===== config.mk =====
export PLATFORM = ihp-sg13g2
export DESIGN_NAME = fir_interpolator_flat
export DESIGN_NICKNAME = d
export VERILOG_FILES = /design/src/rtl/fir_interpolator_if.sv /design/src/rtl/fir_interpolator.sv /design/src/flat_wrapper.sv
export SDC_FILE = /design/constraint.sdc
export NUM_CORES = 1
export LEC_CHECK = 0
export BUFFER_PORTS_ARGS = -buffer_cell sg13g2_buf_4
export CAP_MARGIN = 40
export CORE_MARGIN = 20
export CORE_UTILIZATION = 59
export CTS_CLUSTER_SIZE = 4
export DETAILED_ROUTE_END_ITERATION = 10
export GPL_TIMING_DRIVEN = 0
export PLACE_DENSITY = 0.79
export SYNTH_ARGS = -nofsm -noshare
export SYNTH_HDL_FRONTEND = slang
export SYNTH_SLANG_ARGS = --single-unit

===== constraint.sdc =====
create_clock -name clk -period 3.2 [get_ports clk]
set_input_delay 0.64 -clock clk [delete_from_list [all_inputs] [get_ports clk]]
set_output_delay 0.64 -clock clk [all_outputs]
set_load 0.03 [all_outputs]

===== src/rtl/fir_interpolator_if.sv =====
// fir_interpolator_if: sample handshake between a source and the polyphase
// interpolating FIR.
//   in_valid  source -> filter   input sample valid
//   in_ready  filter -> source   filter can accept a sample
//   in        source -> filter   signed input sample
//   out_valid filter -> sink     single-cycle pulse marking a valid out
//   out       filter -> sink     signed output sample, held between pulses
// master = sample source / sink side, slave = the filter.
interface fir_interpolator_if #(
    parameter int InputLengthBits = 8
);
    logic                              in_valid;
    logic                              in_ready;
    logic signed [InputLengthBits-1:0] in;
    logic                              out_valid;
    logic signed [InputLengthBits-1:0] out;

    modport master (
        output in_valid,
        output in,
        input  in_ready,
        input  out_valid,
        input  out
    );

    modport slave (
        input  in_valid,
        input  in,
        output in_ready,
        output out_valid,
        output out
    );
endinterface


===== src/rtl/fir_interpolator.sv =====
// fir_interpolator: polyphase interpolating FIR. Accepts one signed sample per
// handshake and emits InterpolationFactor filtered samples, evaluating one
// polyphase branch at a time on a single multiply-accumulate unit.
//   clk  clock
//   rst  synchronous, active-high reset
//   bus  fir_interpolator_if.slave: in_valid/in_ready/in sample input,
//        out_valid/out filtered output (no backpressure)
module fir_interpolator #(
    parameter int InputLengthBits       = 8,
    parameter int CoefficientLengthBits = 10,
    parameter int AccumulatorLengthBits = 20,
    parameter int NumTaps               = 6,
    parameter int InterpolationFactor   = 2,
    parameter int OutputTruncationBits  = 9,
    parameter logic signed [CoefficientLengthBits-1:0] Coefficients [NumTaps] =
        '{10'sd64, 10'sd128, 10'sd256, 10'sd511, -10'sd128, -10'sd64}
) (
    input logic               clk,
    input logic               rst,
    fir_interpolator_if.slave bus
);
    localparam int DW = InputLengthBits;
    localparam int CW = CoefficientLengthBits;
    localparam int AW = AccumulatorLengthBits;
    localparam int PW = DW + CW;
    localparam int L  = InterpolationFactor;
    localparam int P  = (L >= 1) ? NumTaps / L : 1;
    localparam int T  = AW - DW - OutputTruncationBits;
    localparam int JW = (P > 1) ? $clog2(P) : 1;
    localparam int KW = (L > 1) ? $clog2(L) : 1;

    if (L < 1) begin : g_err_factor
        $error("InterpolationFactor must be at least 1");
    end
    if (L >= 1 && (NumTaps % L) != 0) begin : g_err_taps
        $error("NumTaps must be a multiple of InterpolationFactor");
    end
    if (T < 0) begin : g_err_width
        $error("AccumulatorLengthBits - OutputTruncationBits must be >= InputLengthBits");
    end

    typedef enum logic {
        IDLE,
        MAC
    } state_t;

    state_t                state;
    logic [KW-1:0]         k;
    logic [JW-1:0]         j;
    logic signed [AW-1:0]  acc;
    logic signed [DW-1:0]  x [P];
    logic signed [DW-1:0]  out_r;
    logic                  out_valid_r;

    logic signed [CW-1:0]  coef;
    logic signed [DW-1:0]  tap;
    logic signed [PW-1:0]  prod;
    logic signed [AW-1:0]  sum;

    // Keep the sum only if its top T+1 bits are a pure sign extension;
    // otherwise clamp to the most positive / most negative sample.
    function automatic logic signed [DW-1:0] saturate(input logic signed [AW-1:0] s);
        logic [T:0] top;
        top = s[AW-1 -: T+1];
        if (top == '0 || top == '1) begin
            saturate = s[AW-1-T -: DW];
        end else if (s[AW-1]) begin
            saturate = {1'b1, {(DW-1){1'b0}}};
        end else begin
            saturate = {1'b0, {(DW-1){1'b1}}};
        end
    endfunction

    // Branch k uses every L-th prototype tap starting at k: h[j*L+k] * x[j].
    always_comb begin
        coef = '0;
        tap  = '0;
        for (int i = 0; i < NumTaps; i++) begin
            if (i == int'(j) * L + int'(k)) begin
                coef = Coefficients[i];
            end
        end
        for (int i = 0; i < P; i++) begin
            if (i == int'(j)) begin
                tap = x[i];
            end
        end
        prod = PW'(coef) * PW'(tap);
        sum  = acc + AW'(prod);
    end

    always_ff @(posedge clk) begin
        if (rst) begin
            state       <= IDLE;
            k           <= '0;
            j           <= '0;
            acc         <= '0;
            out_r       <= '0;
            out_valid_r <= 1'b0;
            for (int i = 0; i < P; i++) begin
                x[i] <= '0;
            end
        end else begin
            out_valid_r <= 1'b0;
            case (state)
                IDLE: begin
                    if (bus.in_valid) begin
                        x[0] <= bus.in;
                        for (int i = P - 1; i > 0; i--) begin
                            x[i] <= x[i-1];
                        end
                        k     <= '0;
                        j     <= '0;
                        acc   <= '0;
                        state <= MAC;
                    end
                end
                MAC: begin
                    if (j == JW'(P - 1)) begin
                        // Last product of this branch: publish it next cycle.
                        out_r       <= saturate(sum);
                        out_valid_r <= 1'b1;
                        if (k != KW'(L - 1)) begin
                            k   <= k + 1'b1;
                            j   <= '0;
                            acc <= '0;
                        end else begin
                            state <= IDLE;
                        end
                    end else begin
                        acc <= sum;
                        j   <= j + 1'b1;
                    end
                end
                default: state <= IDLE;
            endcase
        end
    end

    assign bus.in_ready  = (state == IDLE) && !rst;
    assign bus.out_valid = out_valid_r;
    assign bus.out       = out_r;
endmodule


===== src/flat_wrapper.sv =====
// flat-port wrapper written by rule: the top's interface ports become plain ports
module fir_interpolator_flat 
#(
    parameter int InputLengthBits       = 8,
    parameter int CoefficientLengthBits = 10,
    parameter int AccumulatorLengthBits = 20,
    parameter int NumTaps               = 6,
    parameter int InterpolationFactor   = 2,
    parameter int OutputTruncationBits  = 9,
    parameter logic signed [CoefficientLengthBits-1:0] Coefficients [NumTaps] =
        '{10'sd64, 10'sd128, 10'sd256, 10'sd511, -10'sd128, -10'sd64}
)
  (clk, rst, bus_in_valid, bus_in, bus_in_ready, bus_out_valid, bus_out);
  fir_interpolator_if #(.InputLengthBits(InputLengthBits)) bus_i ();
  input logic clk;
  input logic rst;
  input wire logic [$bits(bus_i.in_valid)-1:0] bus_in_valid;
  input wire logic [$bits(bus_i.in)-1:0] bus_in;
  output wire logic [$bits(bus_i.in_ready)-1:0] bus_in_ready;
  output wire logic [$bits(bus_i.out_valid)-1:0] bus_out_valid;
  output wire logic [$bits(bus_i.out)-1:0] bus_out;
  assign bus_i.in_valid = bus_in_valid;
  assign bus_i.in = bus_in;
  assign bus_in_ready = bus_i.in_ready;
  assign bus_out_valid = bus_i.out_valid;
  assign bus_out = bus_i.out;
  fir_interpolator #(.InputLengthBits(InputLengthBits), .CoefficientLengthBits(CoefficientLengthBits), .AccumulatorLengthBits(AccumulatorLengthBits), .NumTaps(NumTaps), .InterpolationFactor(InterpolationFactor), .OutputTruncationBits(OutputTruncationBits), .Coefficients(Coefficients)) u_core (.clk(clk), .rst(rst), .bus(bus_i));
endmodule

After elaboration in Yosys (flattened, before gate mapping)
Memories as Yosys holds them, arrays and structs flattened. Cells that the tools add are included.

Register bits after elaboration: 33. RAM bits: 24. Input port bits: 11. Output and inout bits: 10. Word-level logic and storage cells: 74. Memories kept: 1.

Memories: u_core.x (words 3, bits a word 8, rd ports 3, clocked after Yosys merged registers in 0, write ports 3, line fir_interpolator.sv:51) `logic signed [DW-1:0] x [P];`.

Add/sub/neg operators: 4. $mul: 1. Equal/unequal tests: 12. Multiplexer cells: 36. Bitwise operators: 4. Reductions and logical operators: 10.

Operators by type and width (count): 8-bit 2-to-1 mux (9); 3-bit by 32-bit == test with 1-bit output, first input constant (2); 4-bit by 32-bit == test with 1-bit output, first input constant (2); 20-bit 2-to-1 mux (3); 20-bit case mux with 2 select lines (1); 32-bit logical NOT (1); 20-bit by 18-bit adder with 20-bit output (1); 10-bit 2-to-1 mux (2); 10-bit by 8-bit multiplier with 18-bit output (1); 9-bit 2-to-1 mux (2); 1-bit 2-to-1 mux (12); 7-bit 2-to-1 mux (1); 2-bit 2-to-1 mux (3); 2-bit AND reduction (3); 3-bit by 1-bit adder with 4-bit output (1); 1-bit by 4-bit == test with 1-bit output, first input constant (1); 2-bit == test, first input constant (2); 4-bit == test, second input constant (1); 4-bit logical NOT (1); 2-bit inequality test, second input constant (2); 1-bit case mux with 2 select lines (2); 2-bit case mux with 2 select lines (1); 3-bit inequality test, second input constant (1); 1-bit bitwise OR (3); 9 further kinds (9).

Logic depth before layout (Yosys ltp)
Word-level depth: 13. Depth in mapped cells: 27. Depth with buffers taken out: 19.

Least setup slack after synthesis
No wires, ideal clock.

Kind: register -> register. Start: reg u_core.j[0]. End: reg u_core.out_r[3], in the netlist u_core.bus.out[3]. Setup time: 0.138 ns. Data arrival time: 3.325 ns. Data required time: 3.062 ns. Path slack: -0.263 ns. Cell stages (with the launch flop): 25. Buffers on the path: 5. Period minus slack after synthesis: 3.463 ns. Cells stage by stage: dfrbpq_1 buf_16 mux2_2 a22oi_1 buf_8 xor2_1 mux2_2 buf_8 mux2_2 xnor2_1 xnor2_1 or3_2 buf_8 a21o_1 a21o_1 a22oi_1 nand2b_2 a21oi_2 nor4_2 or4_2 and2_1 a221oi_1 buf_4 or4_1 a221oi_1.

Word-level cells in the longest chain between the ends: 13. Elaborated cells between the ends (all ways): 28. Classes of those cells: add/sub (2); mul (1); eq/ne (9); mux (11); reduce/logical (5).

Ends and longest elaborated chain: start: declaration (line fir_interpolator.sv:49) `logic [JW-1:0] j;`; start signal: assignment (line fir_interpolator.sv:132) `j <= j + 1'b1;`; 3-bit by 1-bit adder with 4-bit output (line fir_interpolator.sv:79) `if (i == int'(j) * L + int'(k)) begin`; 32-bit logical NOT (line fir_interpolator.sv:79); 7-bit 2-to-1 mux (line fir_interpolator.sv:79); 8-bit 2-to-1 mux (line fir_interpolator.sv:79); 9-bit 2-to-1 mux (2 in series) (line fir_interpolator.sv:79); 10-bit 2-to-1 mux (2 in series) (line fir_interpolator.sv:79); 10-bit by 8-bit multiplier with 18-bit output (line fir_interpolator.sv:88) `prod = PW'(coef) * PW'(tap);`; 20-bit by 18-bit adder with 20-bit output (line fir_interpolator.sv:89) `sum = acc + AW'(prod);`; 4-bit == test / 4-bit logical NOT (equally long branches) (line fir_interpolator.sv:65) `if (top == '0 || top == '1) begin`; 1-bit logical OR (line fir_interpolator.sv:65); 8-bit 2-to-1 mux (line fir_interpolator.sv:65); end signal: assignment (line fir_interpolator.sv:121) `out_r <= saturate(sum);`; end: declaration (line fir_interpolator.sv:52) `logic signed [DW-1:0] out_r;`.

Parallel ways exist; a longest one is shown, timed or not. A chain may end at the register's enable or synchronous reset.

Worst setup path after layout
Start: reg u_core.j[0]. End: reg u_core.out_r[0], in the netlist u_core.bus.out[0].

The elaborated chain is that of the path after synthesis.

==> parameters.txt <==
Parameter                              Value

Logic synthesis
  Post-Syn Area per Cell    between 10 and 15 sq um
  Distinct cell type count after synthesis    42
  Seq/Total Area, Yosys    0.205
  Synthesized flop and latch total    57
  Cell Area, Synth    13700 sq um
  Post-Synthesis Cells    between 1000 and 1500
  Warning count from the yosys run    1

Clock network
  Total CTS buffers    17
  Buffer cell driving the clock tree root    sg13g2_buf_8
  Bufs on Longest Clock Path    2
  Clock sink total    57
  Number of levels the H-tree was split into    4
  Clock-pin slew on the worst setup and hold paths    about 30 ps
  TritonCTS clock tree    built
  Insertion delay to the later sink of the worst-skew pair    approximately 300 ps

Critical path
  Endpoint class of the critical path    flop
  Critical path's largest stage delay    about 230 ps
  CP Data Required Time    roughly 3400 ps
  Most common cell type on the critical path    sg13g2_buf_16
  Maximum net fanout on the critical path    7
  Worst EP arrival    3920 ps
  Crit Path Category    flop to flop
  Critical path startpoint category    flop
  Slowest cell on the critical path    sg13g2_dfrbpq_2

Global routing
  Antenna violations before repair    0
  Pin count of the biggest net entering global routing    17
  Wire length of the first global-routing pass    55.1 mm
  Global-route total usage across every layer    0.130
  Metal4 demand-to-capacity share in global routing    0.0158
  Busiest grt layer    Metal2
  Metal3 demand-to-capacity share in global routing    0.180
  Metal2 Usage GRT    0.343
  Vias in the first global route    about 8400
  Total grt overflow    0

Floorplan
  Die Span X    192 um
  Core Box Area    ~22000 sq um
  Std cell rows    39
  Starting Density    0.611
  Number of well taps    0
  Floorplan die height    a little under 200 um
  Area of the die    ~37000 sq um
  Number of ports placed on the die boundary    21

Placement
  Total placed instance area    ~15000 sq um
  Detail Placement HPWL    roughly 25 mm
  Number of buffers inserted by port buffering    19
  Final weighted congestion of routability-driven global placement    0.494
  Instance count after placement with tap cells included    between 1000 and 1500

Finish
  Area growth from synthesis to layout    26.7%
  Ratio of cells with drive above 1 in the final layout    0.157
  Non-filler instance count after layout    approximately 1400
  Ant diodes    0
  Finished Cell Area    17300 sq um
  Commonest non-fill, non-tap cell in the layout    sg13g2_buf_1
  Count of nets after finishing    between 1000 and 1500
  Fill cell total of the finished layout    approximately 1000
  Most frequent cells in the layout    sg13g2_buf_1 (215), sg13g2_xnor2_1 (105), sg13g2_o21ai_1 (95)

Route
  DRC violations left    0
  Average via count per standard cell    6.55
  WL per Instance    25.8 um
  Routed WL    about 37 mm
  Router iterations before antenna repair    5
  Total via count after detailed routing    roughly 9300
  Violation count after the first detailed-route iteration    851
  Antenna viol nets, final    0

Timing
  Final critical-path setup slack    -571 ps
  Worst max-slew margin expressed relative to the limit    0.801
  Endpoints failing setup    18
  Number of max-fanout violations in the final report    1
  Peak Freq    ~270 MHz
  Final setup skew    10.3 ps
  Fin. max-slew vios    0
  Setup repair after global routing missed its margin    yes
  Final critical-path share of the clock period    1.18
  Hold Fails Final Rpt    0
  Tightest Pin Transition    around 500 ps
  Minimum clock period after layout    3770 ps

Pwr
  Leak pwr    around 440 nW
  Worst vdd ir    roughly 3.1 mV
  Total design power    roughly 2.7 mW
  Total power per unit cell area    155 nW/um^2

Flow run
  Max_cap viols    0

Outcome
  Failing checks    max-fanout violations, negative setup slack
  Result of the run    complete, but fails checks

Min path
  Path type of the worst min-delay path    flop to flop
-- where the power goes --
group	total, mW	internal, mW	switching [mW]
logic	0.622	0.276	0.346
registers	1.01	0.993	0.0120
clock network	1.05	0.754	0.300
-- state kept, by name, summed over array words and instances, names as in the netlist --
register	cells
u_core.acc	20
u_core.bus.out	8
u_core.bus.out_valid	1
u_core.j	2
u_core.k	1
u_core.state	1
u_core.x	24
-- worst paths after layout --
check	start	endpoint	slack, ps	depth (start not counted)
max	u_core.j[0]	u_core.bus.out[0]	-570	28
min	u_core.bus.out[1]	u_core.bus.out[1]	300	2
min reg2reg	u_core.bus.out[1]	u_core.bus.out[1]	300	2
max reg2reg	u_core.j[0]	u_core.bus.out[0]	-570	28
-- routing by layer --
metal,share of wire,vias up,wire (um)
Metal5,0.0068,-,251
Metal4,0.12,23,4580
Metal3,0.39,665,14300
Metal2,0.48,4230,17600
Metal1,-,4423,-
-- stage by stage --
step	setup TNS (ps)	utilization	hold WS (ps)	worst slack, ps
CTS	-3850	0.760	307	-371
detailed placement	-18790	0.657	296	-1290
floorplan	-730	-	279	-104
global route	-10120	0.774	330	-739
global placement	-5570	0.641	294	-554
finish	-6880	0.774	300	-571
-- Yosys cell counts --
| cell type | number | area share |
|---|---|---|
| sg13g2_xnor2_1 | 105 | 0.11 |
| sg13g2_nand2_1 | 98 | 0.052 |
| sg13g2_o21ai_1 | 95 | 0.063 |
| sg13g2_nor2_1 | 90 | 0.048 |
| sg13g2_a21oi_1 | 78 | 0.052 |
| sg13g2_a22oi_1 | 67 | 0.053 |
| sg13g2_inv_1 | 64 | 0.026 |
| sg13g2_dfrbpq_1 | 57 | 0.20 |
| sg13g2_buf_1 | 49 | 0.026 |
| sg13g2_nand3_1 | 39 | 0.026 |
| sg13g2_a21o_1 | 37 | 0.034 |
| sg13g2_a221oi_1 | 34 | 0.036 |
| sg13g2_and2_1 | 34 | 0.023 |
| sg13g2_xor2_1 | 31 | 0.033 |
| sg13g2_nor2b_1 | 24 | 0.016 |
| sg13g2_buf_2 | 21 | 0.014 |
| sg13g2_buf_4 | 20 | 0.021 |
| sg13g2_nand2b_1 | 20 | 0.013 |
| sg13g2_nor3_1 | 20 | 0.013 |
| sg13g2_buf_8 | 14 | 0.024 |
| sg13g2_or2_1 | 14 | 0.0093 |
| sg13g2_and3_1 | 10 | 0.0093 |
| sg13g2_mux2_2 | 10 | 0.015 |
| sg13g2_nand3b_1 | 10 | 0.0093 |
| sg13g2_mux2_1 | 9 | 0.012 |
| sg13g2_or4_1 | 7 | 0.0074 |
| sg13g2_nand4_1 | 6 | 0.0048 |
| sg13g2_or3_1 | 6 | 0.0056 |
| sg13g2_a21oi_2 | 5 | 0.0053 |
| sg13g2_nor2_2 | 5 | 0.0040 |
| sg13g2_nor4_1 | 5 | 0.0040 |
| sg13g2_and4_1 | 3 | 0.0032 |
| sg13g2_nand2_2 | 3 | 0.0024 |
| sg13g2_nor3_2 | 3 | 0.0036 |
| sg13g2_inv_2 | 2 | 0.0011 |
| sg13g2_nor2b_2 | 2 | 0.0019 |
| sg13g2_nor4_2 | 2 | 0.0032 |
| sg13g2_or3_2 | 2 | 0.0021 |
| sg13g2_or4_2 | 2 | 0.0024 |
| sg13g2_buf_16 | 1 | 0.0033 |
| sg13g2_nand2b_2 | 1 | 0.0011 |
| sg13g2_tiehi | 1 | 0.00053 |
-- cell type report --
type	count	area, sq um	area share
multi-input cells	877	9460	0.547
inverters	66	365	0.0211
repair buffers	250	2350	0.136
tie cells	57	414	0.0239
clock inverters	7	38.1	0.00220
plain buffers	96	1130	0.0654
clock buffers	17	749	0.0433
flip-flops and latches	57	2790	0.161
-- critical path, delay by kind of cell (launching register included) --
| kind | cells | cell delay, ps |
|---|---|---|
| AOI/OAI and AO/OA | 10 | 1210 |
| xor gates and xnor gates | 2 | 250 |
| buffers and inverters | 9 | 920 |
| DFF | 1 | 230 |
| muxes | 1 | 180 |
| and+or+nand+nor | 6 | 860 |
-- logic make-up after synthesis --
family / after synthesis / synth area share
AND/OR/NAND/NOR: 406 / 0.264
XOR/XNOR: 136 / 0.145
multiplexers: 19 / 0.0266
buffers and inverters: 171 / 0.115
AO/OA/AOI/OAI: 316 / 0.244
flip-flops: 57 / 0.205
other: 1 / 0.000532
-- what timing repair did --
item	in CTS	in global routing
endpoints found under the hold margin	0	0
gates resized for setup	80	42
setup buffers	170	49
hold buffers	0	0
gates cloned	0	0
pin swaps	84	73
endpoints found under the setup margin	22	21
(Power assumes the default switching activity.)
